File: config.mk
export PLATFORM = ihp-sg13g2
export DESIGN_NAME = spi_word_rx
export DESIGN_NICKNAME = d
export VERILOG_FILES = /design/src/rtl/spi_rx_pkg.sv /design/src/rtl/sync_fifo.sv /design/src/rtl/spi_word_rx.sv
export SDC_FILE = /design/constraint.sdc
export NUM_CORES = 1
export LEC_CHECK = 0
export BUFFER_PORTS_ARGS = -buffer_cell sg13g2_buf_2
export CAP_MARGIN = 20
export CORE_MARGIN = 25
export CORE_UTILIZATION = 30
export DETAILED_ROUTE_END_ITERATION = 12
export GPL_ROUTABILITY_DRIVEN = 0
export GPL_TIMING_DRIVEN = 0
export HOLD_SLACK_MARGIN = 0.03
export PLACE_DENSITY_LB_ADDON = 0.25
export SYNTH_ARGS = -nofsm -noshare
export SYNTH_HDL_FRONTEND = slang
export SYNTH_SLANG_ARGS = --single-unit
File: constraint.sdc
create_clock -name clock -period 2.7 [get_ports clock]
set_input_delay 0 -clock clock [delete_from_list [all_inputs] [get_ports clock]]
set_output_delay 0 -clock clock [all_outputs]
set_load 0.03 [all_outputs]
File: src/rtl/spi_rx_pkg.sv
// -----------------------------------------------------------------------------
// spi_rx_pkg
// Shared types and defaults for the SPI word receiver.
//   WORD_W_DEF  : default received word width
//   spi_state_t : receiver FSM states (IDLE, ACTIVE)
//   spi_word_t  : FIFO entry layout {first, data} at the default width
// -----------------------------------------------------------------------------
package spi_rx_pkg;

  localparam int unsigned WORD_W_DEF = 16;

  typedef enum logic {
    IDLE,
    ACTIVE
  } spi_state_t;

  typedef struct packed {
    logic                  first;
    logic [WORD_W_DEF-1:0] data;
  } spi_word_t;

endpackage

File: src/rtl/sync_fifo.sv
// -----------------------------------------------------------------------------
// sync_fifo
// Single-clock FIFO with asynchronous active-high reset. DEPTH must be a
// power of two so the pointers wrap naturally.
// Ports:
//   i_clk, i_rst  : clock, asynchronous active-high reset
//   i_push/i_data : write request and data; accepted when not full, or when
//                   full and a pop happens in the same cycle
//   i_pop         : read request; ignored while empty
//   o_data        : head entry (zero while empty)
//   o_full/o_empty/o_count : occupancy status
// -----------------------------------------------------------------------------
module sync_fifo #(
  parameter int unsigned WIDTH = 17,
  parameter int unsigned DEPTH = 4
) (
  input  logic                     i_clk,
  input  logic                     i_rst,
  input  logic                     i_push,
  input  logic [WIDTH-1:0]         i_data,
  input  logic                     i_pop,
  output logic [WIDTH-1:0]         o_data,
  output logic                     o_full,
  output logic                     o_empty,
  output logic [$clog2(DEPTH):0]   o_count
);

  localparam int unsigned PTR_W = $clog2(DEPTH);
  localparam int unsigned CNT_W = PTR_W + 1;

  logic [WIDTH-1:0] r_mem [DEPTH];
  logic [PTR_W-1:0] r_wr_ptr;
  logic [PTR_W-1:0] r_rd_ptr;
  logic [CNT_W-1:0] r_count;

  logic w_do_pop;
  logic w_do_push;

  assign o_full    = (r_count == CNT_W'(DEPTH));
  assign o_empty   = (r_count == '0);
  assign o_count   = r_count;
  assign w_do_pop  = i_pop & ~o_empty;
  // A pop in the same cycle frees the slot the push needs.
  assign w_do_push = i_push & (~o_full | w_do_pop);

  assign o_data = o_empty ? '0 : r_mem[r_rd_ptr];

  always_ff @(posedge i_clk or posedge i_rst) begin
    if (i_rst) begin
      r_wr_ptr <= '0;
      r_rd_ptr <= '0;
      r_count  <= '0;
    end else begin
      if (w_do_push) r_wr_ptr <= r_wr_ptr + 1'b1;
      if (w_do_pop)  r_rd_ptr <= r_rd_ptr + 1'b1;
      if (w_do_push && !w_do_pop) begin
        r_count <= r_count + 1'b1;
      end else if (w_do_pop && !w_do_push) begin
        r_count <= r_count - 1'b1;
      end
    end
  end

  // Storage needs no reset: reads are masked while empty.
  always_ff @(posedge i_clk) begin
    if (w_do_push) r_mem[r_wr_ptr] <= i_data;
  end

endmodule

File: src/rtl/spi_word_rx.sv
// -----------------------------------------------------------------------------
// spi_word_rx
// SPI mode-0 slave front end. SCLK/CS/MOSI are synchronised into the system
// clock domain and edge-detected; MOSI is shifted MSB first into WORD_W-bit
// words which are buffered in a FIFO and presented on a valid/ready stream.
// Optional build macro SPI_MISO_ECHO_EN: echo the previously completed word
// on MISO (otherwise MISO is tied low).
// Ports:
//   clock, reset            : system clock, asynchronous active-high reset
//   io_spi_sclk/cs/mosi     : asynchronous SPI inputs (CS active low)
//   io_spi_miso             : serial data out
//   out_data/out_first      : head word and "first word of frame" flag
//   out_valid/out_ready     : stream handshake
//   overflow/frame_err      : sticky error flags, cleared by clear_err
// -----------------------------------------------------------------------------
module spi_word_rx
  import spi_rx_pkg::*;
#(
  parameter int unsigned WORD_W      = WORD_W_DEF,
  parameter int unsigned FIFO_DEPTH  = 4,
  parameter int unsigned SYNC_STAGES = 2
) (
  input  logic              clock,
  input  logic              reset,
  input  logic              io_spi_sclk,
  input  logic              io_spi_cs,
  input  logic              io_spi_mosi,
  output logic              io_spi_miso,
  output logic [WORD_W-1:0] out_data,
  output logic              out_first,
  output logic              out_valid,
  input  logic              out_ready,
  output logic              overflow,
  output logic              frame_err,
  input  logic              clear_err
);

  localparam int unsigned CNT_W = $clog2(WORD_W);

  // ---------------------------------------------------------------------------
  // Input synchronisers and edge detection
  // ---------------------------------------------------------------------------
  logic [SYNC_STAGES-1:0] r_sclk_sync;
  logic [SYNC_STAGES-1:0] r_cs_sync;
  logic [SYNC_STAGES-1:0] r_mosi_sync;
  logic                   r_sclk_d;
  logic                   r_cs_d;

  logic w_sclk_s;
  logic w_cs_s;
  logic w_mosi_s;
  logic w_sclk_rise;
  logic w_cs_fall;
  logic w_cs_rise;

  assign w_sclk_s    = r_sclk_sync[SYNC_STAGES-1];
  assign w_cs_s      = r_cs_sync[SYNC_STAGES-1];
  assign w_mosi_s    = r_mosi_sync[SYNC_STAGES-1];
  assign w_sclk_rise = w_sclk_s & ~r_sclk_d;
  assign w_cs_fall   = ~w_cs_s & r_cs_d;
  assign w_cs_rise   = w_cs_s & ~r_cs_d;

  // CS resets to its idle (high) level so a CS already low when reset
  // releases is still seen as a falling edge.
  always_ff @(posedge clock or posedge reset) begin
    if (reset) begin
      r_sclk_sync <= '0;
      r_cs_sync   <= '1;
      r_mosi_sync <= '0;
      r_sclk_d    <= 1'b0;
      r_cs_d      <= 1'b1;
    end else begin
      r_sclk_sync <= {r_sclk_sync[SYNC_STAGES-2:0], io_spi_sclk};
      r_cs_sync   <= {r_cs_sync[SYNC_STAGES-2:0], io_spi_cs};
      r_mosi_sync <= {r_mosi_sync[SYNC_STAGES-2:0], io_spi_mosi};
      r_sclk_d    <= w_sclk_s;
      r_cs_d      <= w_cs_s;
    end
  end

  // ---------------------------------------------------------------------------
  // Receive FSM
  // ---------------------------------------------------------------------------
  spi_state_t        r_state;
  logic [CNT_W-1:0]  r_bit_cnt;
  logic [WORD_W-1:0] r_shift;
  logic              r_first_pending;
  logic              r_push;
  logic [WORD_W:0]   r_push_data;
  logic              r_frame_err;

  logic [WORD_W-1:0] w_shift_next;
  logic              w_last_bit;
  logic              w_partial;

  assign w_shift_next = {r_shift[WORD_W-2:0], w_mosi_s};
  assign w_last_bit   = w_sclk_rise && (r_bit_cnt == CNT_W'(WORD_W - 1));
  // A word completing on the same cycle CS rises is pushed, not flagged.
  assign w_partial    = ((r_bit_cnt != '0) || w_sclk_rise) && !w_last_bit;

  always_ff @(posedge clock or posedge reset) begin
    if (reset) begin
      r_state         <= IDLE;
      r_bit_cnt       <= '0;
      r_shift         <= '0;
      r_first_pending <= 1'b0;
      r_push          <= 1'b0;
      r_push_data     <= '0;
      r_frame_err     <= 1'b0;
    end else begin
      r_push <= 1'b0;
      if (clear_err) r_frame_err <= 1'b0;
      unique case (r_state)
        IDLE: begin
          r_bit_cnt <= '0;
          if (w_cs_fall) begin
            r_state         <= ACTIVE;
            r_first_pending <= 1'b1;
            r_shift         <= '0;
          end
        end
        ACTIVE: begin
          if (w_sclk_rise) begin
            r_shift <= w_shift_next;
            if (w_last_bit) begin
              r_push          <= 1'b1;
              r_push_data     <= {r_first_pending, w_shift_next};
              r_bit_cnt       <= '0;
              r_first_pending <= 1'b0;
            end else begin
              r_bit_cnt <= r_bit_cnt + 1'b1;
            end
          end
          if (w_cs_rise) begin
            r_state   <= IDLE;
            r_bit_cnt <= '0;
            // Later assignment wins over clear_err above.
            if (w_partial) r_frame_err <= 1'b1;
          end
        end
      endcase
    end
  end

  assign frame_err = r_frame_err;

  // ---------------------------------------------------------------------------
  // Word FIFO and overflow flag
  // ---------------------------------------------------------------------------
  logic [WORD_W:0]              w_head;
  logic                         w_fifo_full;
  logic                         w_fifo_empty;
  logic [$clog2(FIFO_DEPTH):0]  w_fifo_count;
  logic                         w_pop;
  logic                         w_drop;
  logic                         r_overflow;
  logic                         w_unused_count;

  assign w_unused_count = ^w_fifo_count;

  sync_fifo #(
    .WIDTH (WORD_W + 1),
    .DEPTH (FIFO_DEPTH)
  ) u_fifo (
    .i_clk   (clock),
    .i_rst   (reset),
    .i_push  (r_push),
    .i_data  (r_push_data),
    .i_pop   (w_pop),
    .o_data  (w_head),
    .o_full  (w_fifo_full),
    .o_empty (w_fifo_empty),
    .o_count (w_fifo_count)
  );

  assign out_valid = ~w_fifo_empty;
  assign out_data  = w_head[WORD_W-1:0];
  assign out_first = w_head[WORD_W];
  assign w_pop     = out_valid & out_ready;
  assign w_drop    = r_push & w_fifo_full & ~w_pop;

  always_ff @(posedge clock or posedge reset) begin
    if (reset) begin
      r_overflow <= 1'b0;
    end else if (w_drop) begin
      r_overflow <= 1'b1;
    end else if (clear_err) begin
      r_overflow <= 1'b0;
    end
  end

  assign overflow = r_overflow;

  // ---------------------------------------------------------------------------
  // Optional MISO echo of the previously completed word
  // ---------------------------------------------------------------------------
`ifdef SPI_MISO_ECHO_EN
  logic              w_sclk_fall;
  logic [WORD_W-1:0] r_tx_shift;
  logic [WORD_W-1:0] r_last_word;
  logic              r_miso;

  assign w_sclk_fall = ~w_sclk_s & r_sclk_d;

  // The MSB is presented as soon as a word is loaded; each SCLK falling edge
  // then advances one bit, so the boundary load lines up with the next word.
  always_ff @(posedge clock or posedge reset) begin
    if (reset) begin
      r_tx_shift  <= '0;
      r_last_word <= '0;
      r_miso      <= 1'b0;
    end else begin
      if (r_push) r_last_word <= r_push_data[WORD_W-1:0];
      if (w_cs_s) begin
        r_miso <= 1'b0;
      end else if (w_cs_fall) begin
        r_miso     <= r_last_word[WORD_W-1];
        r_tx_shift <= {r_last_word[WORD_W-2:0], 1'b0};
      end else if (w_sclk_fall && (r_state == ACTIVE)) begin
        r_miso     <= r_tx_shift[WORD_W-1];
        r_tx_shift <= {r_tx_shift[WORD_W-2:0], 1'b0};
      end
      if (r_push) r_tx_shift <= r_push_data[WORD_W-1:0];
    end
  end

  assign io_spi_miso = r_miso;
`else
  assign io_spi_miso = 1'b0;
`endif

endmodule
# After elaboration in Yosys (flattened, before gate mapping)
# Memories as Yosys holds them, arrays and structs flattened.
# Index checks and enable logic that the tools add are counted.
dict set report word_totals {
  reg_bits 56
  mem_bits_rw 68
  output_inout_bits 21
  word_cells 87
  n_memories 1
}
dict set report op_classes {
  n_addsub 5
  n_eq_ne 6
  n_mux 28
  bitwise_logic 16
  reduce_logical 15
}
# memory words width rd rd_clocked_by_memory_dff wr line_no
set mem_list {}
lappend mem_list {u_fifo.r_mem 4 17 1 0 1 sync_fifo.sv:31} ;# logic [WIDTH-1:0] r_mem [DEPTH];
# cell count
set ops {}
lappend ops {{$mux 15} 2}
lappend ops {{$pmux 15 s2} 1}
lappend ops {{$mux 17} 1}
lappend ops {{$mux 1} 16}
lappend ops {{$mux 4} 3}
lappend ops {{$and 1x1->1} 8}
lappend ops {{$pmux 4 s2} 1}
lappend ops {{$not 1->1} 7}
lappend ops {{$mux 3} 2}
lappend ops {{$reduce_and 3->1} 2}
lappend ops {{$add 2x1->2 const B} 2}
lappend ops {{$add 4x1->4 const B} 1}
lappend ops {{$eq 4x4->1 const B} 1}
lappend ops {{$logic_and 1x1->1} 4}
lappend ops {{$ne 2x2->1 const B} 2}
lappend ops {{$pmux 1 s2} 2}
lappend ops {{$reduce_bool 2->1} 2}
lappend ops {{$reduce_bool 4->1} 1}
lappend ops {{$add 3x1->3 const B} 1}
lappend ops {{$eq 3x3->1 const B} 1}
lappend ops {{$logic_not 1->1} 3}
lappend ops {{$logic_not 3->1} 1}
lappend ops {{$ne 3x3->1 const B} 1}
lappend ops {{$sub 3x1->3 const B} 1}
lappend ops {{4 further kinds} 4}

# Logic depth before layout (Yosys ltp)
# Gate-level depths: netlist (run 1).
dict set report logic_depth {
  word_depth 10
  ltp_mapped 8
}

# Hierarchy
# Synthesis (run 1) repeated with hierarchy kept, for this count alone.
dict set report unflattened {
  hier_cells 393
  hier_area_um2 10184.2
}
# module n_inst cells_each area_per_inst_um2 seq_area_each_um2
set modules_own_cells {}
lappend modules_own_cells {sync_fifo 1 234 6542.7 3674.2}
lappend modules_own_cells {spi_word_rx 1 159 3641.5 2400.5}

# Worst setup path before layout (run 1)
# Ideal clock, no wire load.
dict set report synth_timing {
  path_type {register to register}
  from {reg u_fifo.r_count[1] (netlist: u_fifo.o_count[1])}
  to {mem u_fifo.r_mem[1][0]}
  setup_ps 122
  arrival_time_ps 942
  setup_slack_ps 1636
  stages_incl_launch_ff 9
  n_path_buf 4
  path_cell_list {dfrbpq_1 > buf_16 > nor2_2 > nand3_1 > buf_4 > and4_1 > buf_8 > buf_16 > mux2_1}
}
dict set report synth_via {
  elab_chain_cells 8
}
# item line_no
set synth_rtl {}
lappend synth_rtl {{from (decl)} sync_fifo.sv:34} ;# logic [CNT_W-1:0] r_count;
lappend synth_rtl {{from (signal assigned)} sync_fifo.sv:57} ;# r_count <= r_count + 1'b1;
lappend synth_rtl {{from (signal assigned)} sync_fifo.sv:59} ;# r_count <= r_count - 1'b1;
lappend synth_rtl {{$logic_not 3->1} sync_fifo.sv:40} ;# assign o_empty = (r_count == '0);
lappend synth_rtl {{$not 1->1} {sync_fifo.sv:42, spi_word_rx.sv:176}}
lappend synth_rtl {{$and 1x1->1} spi_word_rx.sv:179} ;# assign w_pop = out_valid & out_ready;
lappend synth_rtl {{$and 1x1->1} sync_fifo.sv:42} ;# assign w_do_pop = i_pop & ~o_empty;
lappend synth_rtl {{$or 1x1->1 (*)} sync_fifo.sv:44} ;# assign w_do_push = i_push & (~o_full | w_do_pop);
lappend synth_rtl {{$and 1x1->1 (*)} sync_fifo.sv:44}
lappend synth_rtl {{$mux 1 (*)} sync_fifo.sv:66} ;# if (w_do_push) r_mem[r_wr_ptr] <= i_data;
lappend synth_rtl {{$mux 1 (not written as such) (*)} sync_fifo.sv:66}
lappend synth_rtl {{to (decl)} sync_fifo.sv:31}
# Every way passes the cells marked *; elsewhere a longest branch is shown, timed or not.

# Worst setup path in the final report (run 1)
dict set report layout_timing {
  from {reg u_fifo.r_rd_ptr[0]}
  to {out out_data[7]}
}
dict set report layout_via {
  elab_chain_cells 2
}
# item line_no
set layout_rtl {}
lappend layout_rtl {{from (decl)} sync_fifo.sv:33} ;# logic [PTR_W-1:0] r_rd_ptr;
lappend layout_rtl {{from (signal assigned)} sync_fifo.sv:55} ;# if (w_do_pop) r_rd_ptr <= r_rd_ptr + 1'b1;
lappend layout_rtl {{$mem_v2 4x17} --}
lappend layout_rtl {{$mux 17} sync_fifo.sv:46} ;# assign o_data = o_empty ? '0 : r_mem[r_rd_ptr];
lappend layout_rtl {{to (decl)} spi_word_rx.sv:29} ;# output logic [WORD_W-1:0] out_data,
# Every way passes these cells.

==> results of run 1 <==
==> kinds of logic after synthesis <==
kind of cell | Yosys count | share of synthesized area, %
other cells | 2 | 0.145
flops | 124 | 60.8
buf+inv | 52 | 7.20
xor+xnor | 10 | 1.45
mux | 102 | 22.0
compound gates | 28 | 2.88
simple gates | 59 | 5.43
==> Yosys cell counts (2+ instances only) <==
cell type / n / share of area (%)
dfrbpq_1: 124 / 61
mux2_1: 79 / 14
inv_1: 22 / 1.2
nor2b_1: 19 / 1.7
a22oi_1: 17 / 1.8
mux4_1: 17 / 6.5
nor2_1: 11 / 0.80
buf_2: 10 / 0.91
buf_16: 6 / 2.7
buf_8: 6 / 1.4
mux2_2: 6 / 1.2
nand2_1: 6 / 0.44
nand3_1: 6 / 0.55
o21ai_1: 6 / 0.55
buf_4: 5 / 0.73
xnor2_1: 5 / 0.73
xor2_1: 5 / 0.73
a21oi_1: 4 / 0.36
and4_1: 4 / 0.58
nor3_1: 4 / 0.36
nand4_1: 3 / 0.33
buf_1: 2 / 0.15
==> through the flow <==
stage | util [%] | setup WS [ps] | hold slack, ps | std cells | instance area (um^2)
CTS | 38.8 | 491 | 89.3 | 556 | 12500
finish | 38.8 | 512 | 102 | 556 | 12500
global route | 38.8 | 401 | 73.8 | 556 | 12500
global placement | 33.1 | 1040 | 93.8 | 470 | 10700
floorplan | - | 1510 | 32.2 | 444 | 10500
detailed placement | 33.7 | 904 | 95.9 | 497 | 10900
==> power by group <==
group	switching, mW	internal [mW]
Clock	0.680	1.76
Combinational	0.0535	0.0454
Sequential	0.00830	2.51
Total	0.742	4.31
==> critical path: stages (launching register included) <==
cell	delay, ps
dfrbpq_1	170
buf_4	110
buf_1	390
buf_4	250
buf_1	370
mux4_1	340
nor2b_1	80
buf_2	120
==> registers in the layout, indices dropped and copies added (netlist names), 3 cells and up <==
register	flops
u_fifo.o_count	3
r_shift	15
r_bit_cnt	4
r_push_data	17
u_fifo.r_mem	68
==> worst max path at each step <==
stage	slack, ps	startpoint	to	cells past startpoint
after CTS	490	u_fifo.r_rd_ptr[0]	out_data[7]	7
final	510	u_fifo.r_rd_ptr[0]	out_data[7]	7
after global placement	1040	reset	r_push_data[3]	2
after detailed placement	900	u_fifo.r_rd_ptr[0]	out_data[7]	7
after floorplan	1510	reset	frame_err	1
after global routing	400	u_fifo.r_rd_ptr[0]	out_data[0]	7
==> layer usage <==
metal / vias to the layer above / share of wire [%] / GRT usage (%) / wire (um)
Metal5: - / 0 / 0 / 0
Metal4: 0 / 0.23 / 0 / 37
Metal3: 7 / 48 / 7.20 / 7800
Metal2: 1454 / 52 / 9.63 / 8360
Metal1: 1740 / - / - / -
==> timing repair <==
action,4_1_cts,5_1_grt
hold buffers,6,0
setup buffers,0,0
setup endpoints to repair,0,0
hold endpoints to repair,10,0
==> layout make-up <==
class                      count  share of cell area, %
multi-input combinational    199                   25.4
tie                           69                   4.00
buffer                        29                   4.72
sequential                   124                   48.5
timing repair buffer          59                   4.23
clock buffer                  49                   12.0
inverter                      23                   1.01
clock inverter                 4                  0.174
==> results_dict.tcl, run 1 <==
set metrics [dict create \
    crit_type "reg -> out" \
    rsz0062_at_grt "no" \
    drive_above_1_share_pct 19.8 \
    reg2reg_depth 10 \
    grt_pass1_wl_mm 25.1 \
    place_hpwl_mm 11.5 \
    seq_area_frac_synth_pct 60.8 \
    max_slew_margin_pct 80.8 \
    worst_setup_path_end_kind "output port" \
    p_leak_nw 1330 \
    tap_cells 0 \
    clk_pin_slew_ps 20 \
    antenna_found_initial 0 \
    grt_overflow 0 \
    multi_input_area_um2 3180 \
    crit_required_ps 2700 \
    drt_iter0_markers 141 \
    num_antenna_cells 0 \
    clock-skew-final_ps 8.32 \
    rows 47 \
    routedWlPerCell_um 29.1 \
    period_needed_ps 2190 \
    vias 3201 \
    die_area_um2 54000 \
    cts_sinks 124 \
    power_density_nw_per_um2 404 \
    cts_tree "built" \
    grt_max_degree 17 \
    worst_setup_path_start_kind "flip-flop" \
    drc 0 \
    layout_common_cells "124 x dfrbpq_1, 79 x mux2_1, 68 x tiehi" \
    rr_endpoint "r_push_data[0]" \
    syn_area_per_cell_um2 26.5 \
    cp_max_fo 8 \
    drtAntennaViolNets 0 \
    place.port_buffers 26 \
    ys_ff_latch 124 \
    holdPathEnd "r_sclk_sync[0]" \
    core_area_um2 32300 \
    grt_pass1_vias 3602 \
    ctsResizeCount 0 \
    fillers 1929 \
    max_freq_ghz 0.457 \
    yosys_warnings 1 \
    total_power_mw 5.06 \
    dr.pass1.iters 4 \
    wl_mm 16.2 \
    period_share_pct 81.0 \
    setup_viol 0 \
    syn_to_final_growth_pct 25.5 \
    clock-root-buffer "buf_8" \
    min_path_type "in -> reg" \
    synth_cell_types 32 \
    hold_violations 0 \
    regToRegStartpoint "r_sclk_sync[1]" \
    synth.cell_area_um2 9980 \
    clock_latency_ps 370 \
    r2r_slack_ps 980 \
    synthesis.instances 377 \
    fp.dieH_um 232 \
    via_per_inst 5.76 \
    slew_viol_final 0 \
    fin_tns_setup_ps 0 \
    clk_path_buf_depth 3 \
    nNetsFinal 561 \
    layout_commonest_cell "dfrbpq_1" \
    hold-path-cell-count 2 \
    min-delay-start "io_spi_sclk" \
    drv_fanout 1 \
    numCtsBuffers 49 \
    synth_ff_type "dfrbpq_1" \
    cts.htree.levels 5 \
    die_w_um 232 \
    crit_arrival_ps 2190 \
    worstMarginPinSlew_ps 481 \
    final-seq-area_um2 6070 \
    top_level_ports 28 \
    initial_utilization_pct 30.9 \
    failed_checks "fanout limit" \
    vdd_ir_drop_max_uv 5910 \
    run_status "finished, violations left" \
    maxCapViolations 0 \
    grt_usage_pct 4.15 \
]
Power figures use the tool's default switching activity.
==> run 2: changes to the inputs <==
ABC_AREA = 1   (was default)
clock period = 2.1 ns   (was 2.7 ns; I/O delays follow)
==> results_dict.tcl, run 2 <==
set metrics [dict create \
    grt_max_degree 17 \
    synth-xor-area-share_pct 0.721 \
    layout_common_cells "124 x o21ai_1, 124 x dfrbpq_1, 95 x nand2_1" \
    vdd_ir_drop_max_uv 18500 \
    worstMarginPinSlew_ps 280 \
    hold_slack_ps 101 \
    clock-root-buffer "buf_8" \
    synth_top_area_share_pct 60.3 \
    power_density_nw_per_um2 610 \
    yosys.area_share.simple_pct 16.0 \
    place_hpwl_mm 15.2 \
    rsz0062_at_grt "no" \
    seq_area_frac_synth_pct 60.3 \
    drt_iter0_markers 220 \
    fillers 2048 \
    max_freq_ghz 0.518 \
    crit_required_ps 2100 \
    synth.cell_area_um2 10100 \
    die_area_um2 54400 \
    max_slew_margin_pct 88.8 \
    comb_power_share_pct 16.3 \
    drc 0 \
    wl_mm 20.8 \
    grt_usage_pct 5.24 \
    cp_max_fo 8 \
    tap_cells 0 \
    worst_setup_path_end_kind "output port" \
    core_area_um2 33100 \
    synth_ff_type "dfrbpq_1" \
    cts_tree "built" \
    pwr-share-clk_pct 40.8 \
    yosysTopAreaCell "dfrbpq_1" \
    regMostFlops "u_fifo.r_mem" \
    grt_overflow 0 \
    p_leak_nw 1360 \
    drive_above_1_share_pct 14.8 \
    period_needed_ps 1930 \
    worst_setup_path_start_kind "flip-flop" \
    final-seq-area_um2 6070 \
    syn_area_per_cell_um2 17.2 \
    biggestRegsByFlops "u_fifo.r_mem (68), r_push_data (17), r_shift (15)" \
    cts.htree.levels 5 \
    rows 48 \
    place.port_buffers 26 \
    failed_checks "fanout limit" \
    min_path_type "in -> reg" \
    synth_compound_area_share_pct 14.5 \
    switching_share_pct 23.4 \
    postCtsSetupBuffers 0 \
    syn_to_final_growth_pct 26.1 \
    seqPwrFrac_pct 42.9 \
    grt_pass1_vias 4411 \
    p_int_mw 5.93 \
    final_util_pct 38.4 \
    synth_comb_area_leader "simple AND/OR/NAND/NOR gates" \
    crit_arrival_ps 1930 \
    dr_wl_metal4_um 871 \
    synth_mux_area_share_pct 0 \
    drtAntennaViolNets 0 \
    drv_fanout 1 \
    cts_sinks 124 \
    synthTopCellsByCount "124 x dfrbpq_1, 124 x o21ai_1, 95 x nand2_1, 67 x inv_1, 36 x nand2b_1" \
    synth_cell_types 24 \
    num_antenna_cells 0 \
    vias 4370 \
    clock_latency_ps 370 \
    run_status "finished, violations left" \
    p_sw_mw 1.81 \
    crit_type "reg -> out" \
    setup_viol 0 \
    maxCapViolations 0 \
    clock-skew-final_ps 14.1 \
    slew_viol_final 0 \
    wl_metal3_mm 8.35 \
    clk_path_buf_depth 3 \
    wl_metal2_mm 11.6 \
    nNetsFinal 781 \
    synth.area.top_cells "dfrbpq_1 60%, o21ai_1 11%, nand2_1 6.8%" \
    period_share_pct 92.0 \
    routedWlPerCell_um 26.8 \
    initial_utilization_pct 30.4 \
    largest_register_ffs 68 \
    ys_ff_latch 124 \
    synthesis.instances 586 \
    grt_pass1_wl_mm 31.7 \
    total_power_mw 7.74 \
    dr.pass1.iters 4 \
    fin_tns_setup_ps 0 \
    numCtsBuffers 49 \
    fp.dieH_um 233 \
    die_w_um 233 \
    hold_violations 0 \
    multi_input_area_um2 3140 \
    antenna_found_initial 0 \
    top_level_ports 28 \
    clk_pin_slew_ps 20 \
    via_per_inst 5.63 \
    yosys_warnings 1 \
]
run 2: cell types whose count changed after synthesis, moves of 19 or more:
cell and change:
a21oi_1 +31, inv_1 +45, mux2_1 -79, nand2_1 +89
nand2b_1 +35, nand3_1 +19, o21ai_1 +118
run 2: layout make-up:
cell class	instances	area share [%]
Inverter	67	2.87
Clock inverter	4	0.171
Sequential cell	124	47.8
Clock buffer	49	11.8
Tie cell	69	3.94
Timing Repair Buffer	70	4.87
Multi-Input combinational cell	359	24.7
Buffer	34	3.74
run 2: power groups by stage:
stage / Clock (mW) / Combinational (mW) / Sequential (mW)
2_1_floorplan: 0 / 0.750 / 3.34
3_3_place_gp: 0 / 1.19 / 3.35
3_5_place_dp: 0 / 1.27 / 3.35
4_1_cts: 3.19 / 1.28 / 3.32
5_1_grt: 3.32 / 1.39 / 3.33
6_report: 3.16 / 1.26 / 3.32
run 2: logic make-up after synthesis:
logic type             Yosys count
other                            2
XOR/XNOR                         5
buffers and inverters          101
AND/OR/NAND/NOR                194
AO/OA/AOI/OAI                  160
flip-flops                     124
run 2: layer usage:
layer   part of all wire, %  vias up  GRT usage [%]
Metal5                    0        -              0
Metal1                    -     2309              -
Metal3                   40       95           7.52
Metal4                  4.2        0         0.0560
Metal2                   56     1966           14.1
run 2: repair_timing:
item / 4_1_cts / 5_1_grt
hold buffers: 7 / 0
endpoints found under the hold margin: 16 / 0
resized for setup: 0 / 0
run 2: final timing paths:
path                                         start  cells past startpoint                 end  slack, ps
min in group asynchronous                    reset                      4          r_shift[2]        370
worst max register to register  u_fifo.r_rd_ptr[0]                      7  u_fifo.r_rd_ptr[1]        700
worst max-delay path            u_fifo.r_rd_ptr[0]                      9        out_data[13]        170
worst min register to register        r_cs_sync[0]                      0        r_cs_sync[1]        190
worst min-delay path                   io_spi_sclk                      2      r_sclk_sync[0]        100
max in group asynchronous                    reset                      6      r_mosi_sync[0]       1190
run 2: worst max-delay path, cell delays in order, from the launching register on:
cell      delay, ps
dfrbpq_1        170
buf_2           100
buf_1           220
inv_1           210
buf_1           150
buf_1           210
nand2b_1         80
nand3_1          80
a21oi_1         170
buf_2           170
run 2: through the flow:
step,setup slack (ps),instances,area (um^2)
after floorplan,911,653,10600
after global placement,471,679,10800
after detailed placement,546,716,11100
after CTS,143,776,12700
after global routing,11.2,776,12700
final,168,776,12700
==> run 3: changes to the inputs <==
GPL_TIMING_DRIVEN = default   (was 0)
PLACE_DENSITY = 0.5   (was default)
PLACE_DENSITY_LB_ADDON = default   (was 0.25)
RECOVER_POWER = 50   (was default)
==> results_dict.tcl, run 3 (synthesis results as in run 2) <==
set metrics [dict create \
    run_status "finished, violations left" \
    failed_checks "fanout limit" \
    fp.dieH_um 233 \
    drt_iter0_markers 161 \
    clock_latency_ps 370 \
    routedWlPerCell_um 22.3 \
    final-seq-area_um2 6070 \
    r2r_slack_ps 510 \
    rows 48 \
    place.port_buffers 26 \
    top_level_ports 28 \
    final_util_pct 37.3 \
    multi_input_area_um2 3110 \
    max_freq_ghz 0.607 \
    period_share_pct 78.4 \
    crit_required_ps 2100 \
    worst_setup_path_start_kind "flip-flop" \
    total_power_mw 7.59 \
    dr_wl_metal4_um 129 \
    maxCapViolations 0 \
    timing.critical_path.buf_inv 4 \
    drive_above_1_share_pct 11.3 \
    syn_to_final_growth_pct 22.8 \
    core_area_um2 33100 \
    fin_tns_setup_ps 0 \
    num_antenna_cells 0 \
    clock-skew-final_ps 5.77 \
    die_area_um2 54400 \
    grt_max_degree 17 \
    regToRegStartpoint "u_fifo.o_count[0]" \
    min_path_type "in -> reg" \
    dr.pass1.iters 4 \
    period_needed_ps 1650 \
    regMostFlops "u_fifo.r_mem" \
    fillers 2103 \
    grt_pass1_wl_mm 27.6 \
    layout_common_cells "124 x o21ai_1, 124 x dfrbpq_1, 96 x nand2_1" \
    cp_slowest_cell "buf_1" \
    holdPathEnd "r_mosi_sync[0]" \
    clock-root-buffer "buf_8" \
    drc 0 \
    grt_pass1_vias 4381 \
    numCtsBuffers 49 \
    layout_setup_ws_ps 453 \
    initial_utilization_pct 30.4 \
    drv_fanout 1 \
    max_slew_margin_pct 81.3 \
    clk_pin_slew_ps 20 \
    antenna_found_initial 0 \
    rsz0062_at_grt "no" \
    rr_endpoint "u_fifo.r_mem[2][12]" \
    crit_chain "nor2_1, nand2_1, inv_1, buf_1, buf_1, a21oi_1, buf_2" \
    drtAntennaViolNets 0 \
    cts.htree.levels 5 \
    largest_register_ffs 68 \
    clk_path_buf_depth 3 \
    dpl_cell_area_um2 10800 \
    hold-path-cell-count 2 \
    vias 4190 \
    cp_max_fo 8 \
    place_inst 704 \
    layout.cells.non_filler 764 \
    wl_mm 17.0 \
    hold_violations 0 \
    hold_slack_ps 100 \
    worst_setup_path_end_kind "output port" \
    grt_overflow 0 \
    reg2reg_depth 5 \
    ctsResizeCount 0 \
    via_per_inst 5.48 \
    power_density_nw_per_um2 614 \
    die_w_um 233 \
    biggestRegsByFlops "u_fifo.r_mem (68), r_push_data (17), r_shift (15)" \
    cts_sinks 124 \
    wl_metal2_mm 9.53 \
    crit_arrival_ps 1650 \
    crit_type "reg -> out" \
    place_hpwl_mm 12.5 \
    cts_tree "built" \
    slowest_delay_ps 210 \
    setup_viol 0 \
    path_delay_family "buffers and inverters" \
    nNetsFinal 769 \
    worstMarginPinSlew_ps 469 \
    vdd_ir_drop_max_uv 8170 \
    postLayoutCellArea_um2 12400 \
    cp_common_cell "buf_1" \
    grt_usage_pct 4.36 \
    tap_cells 0 \
    p_leak_nw 1360 \
    dp_slack_ps 645 \
    slew_viol_final 0 \
    wl_metal3_mm 7.34 \
    min-delay-start "io_spi_mosi" \
]
==> run 3: changes by cell type in the layout (fill, tap and decap cells not counted), moves of 2 or more <==
cell / previous run / this run
buf_8: 35 / 33
nor2_1: 10 / 13
buf_1: 49 / 60
buf_16: 18 / 16
nor2_2: 3 / 0
buf_2: 28 / 24
buf_4: 16 / 1
==> run 3: cell type report <==
type                    count  area share [%]
clock inverters             4           0.176
tie cells                  69            4.05
multi-input cells         359            25.2
repair buffers             92            6.33
inverters                  67            2.95
clock buffers              49            12.2
flip-flops and latches    124            49.1
==> run 3: timing repair <==
item | 4_1_cts | 5_1_grt
hold buffers | 7 | 0
setup buffers | 0 | 0
hold endpoints to repair | 12 | 0
setup endpoints to repair | 0 | 0
==> run 3: how the worst max path moves through the flow <==
| stage | from | cells after the start | to |
|---|---|---|---|
| after floorplan | reset | 1 | frame_err |
| final | u_fifo.o_count[0] | 7 | out_data[13] |
| after detailed placement | u_fifo.o_count[2] | 6 | u_fifo.r_mem[2][12] |
| after global routing | u_fifo.o_count[0] | 7 | out_data[13] |
| after CTS | u_fifo.o_count[0] | 7 | out_data[13] |
| after global placement | u_fifo.o_count[2] | 6 | u_fifo.r_mem[2][10] |
==> run 3: metal layers <==
| metal | share of wire (%) | track usage [%] | vias to the layer above |
|---|---|---|---|
| Metal1 | - | - | 2289 |
| Metal2 | 56 | 11.2 | 1860 |
| Metal3 | 43 | 6.69 | 41 |
| Metal4 | 0.76 | 0 | 0 |
| Metal5 | 0 | 0 | - |
==> run 3: report_power, final <==
part,internal [mW],switching (mW)
combinational,0.369,0.748
clock,2.26,0.885
sequential,3.29,0.0330
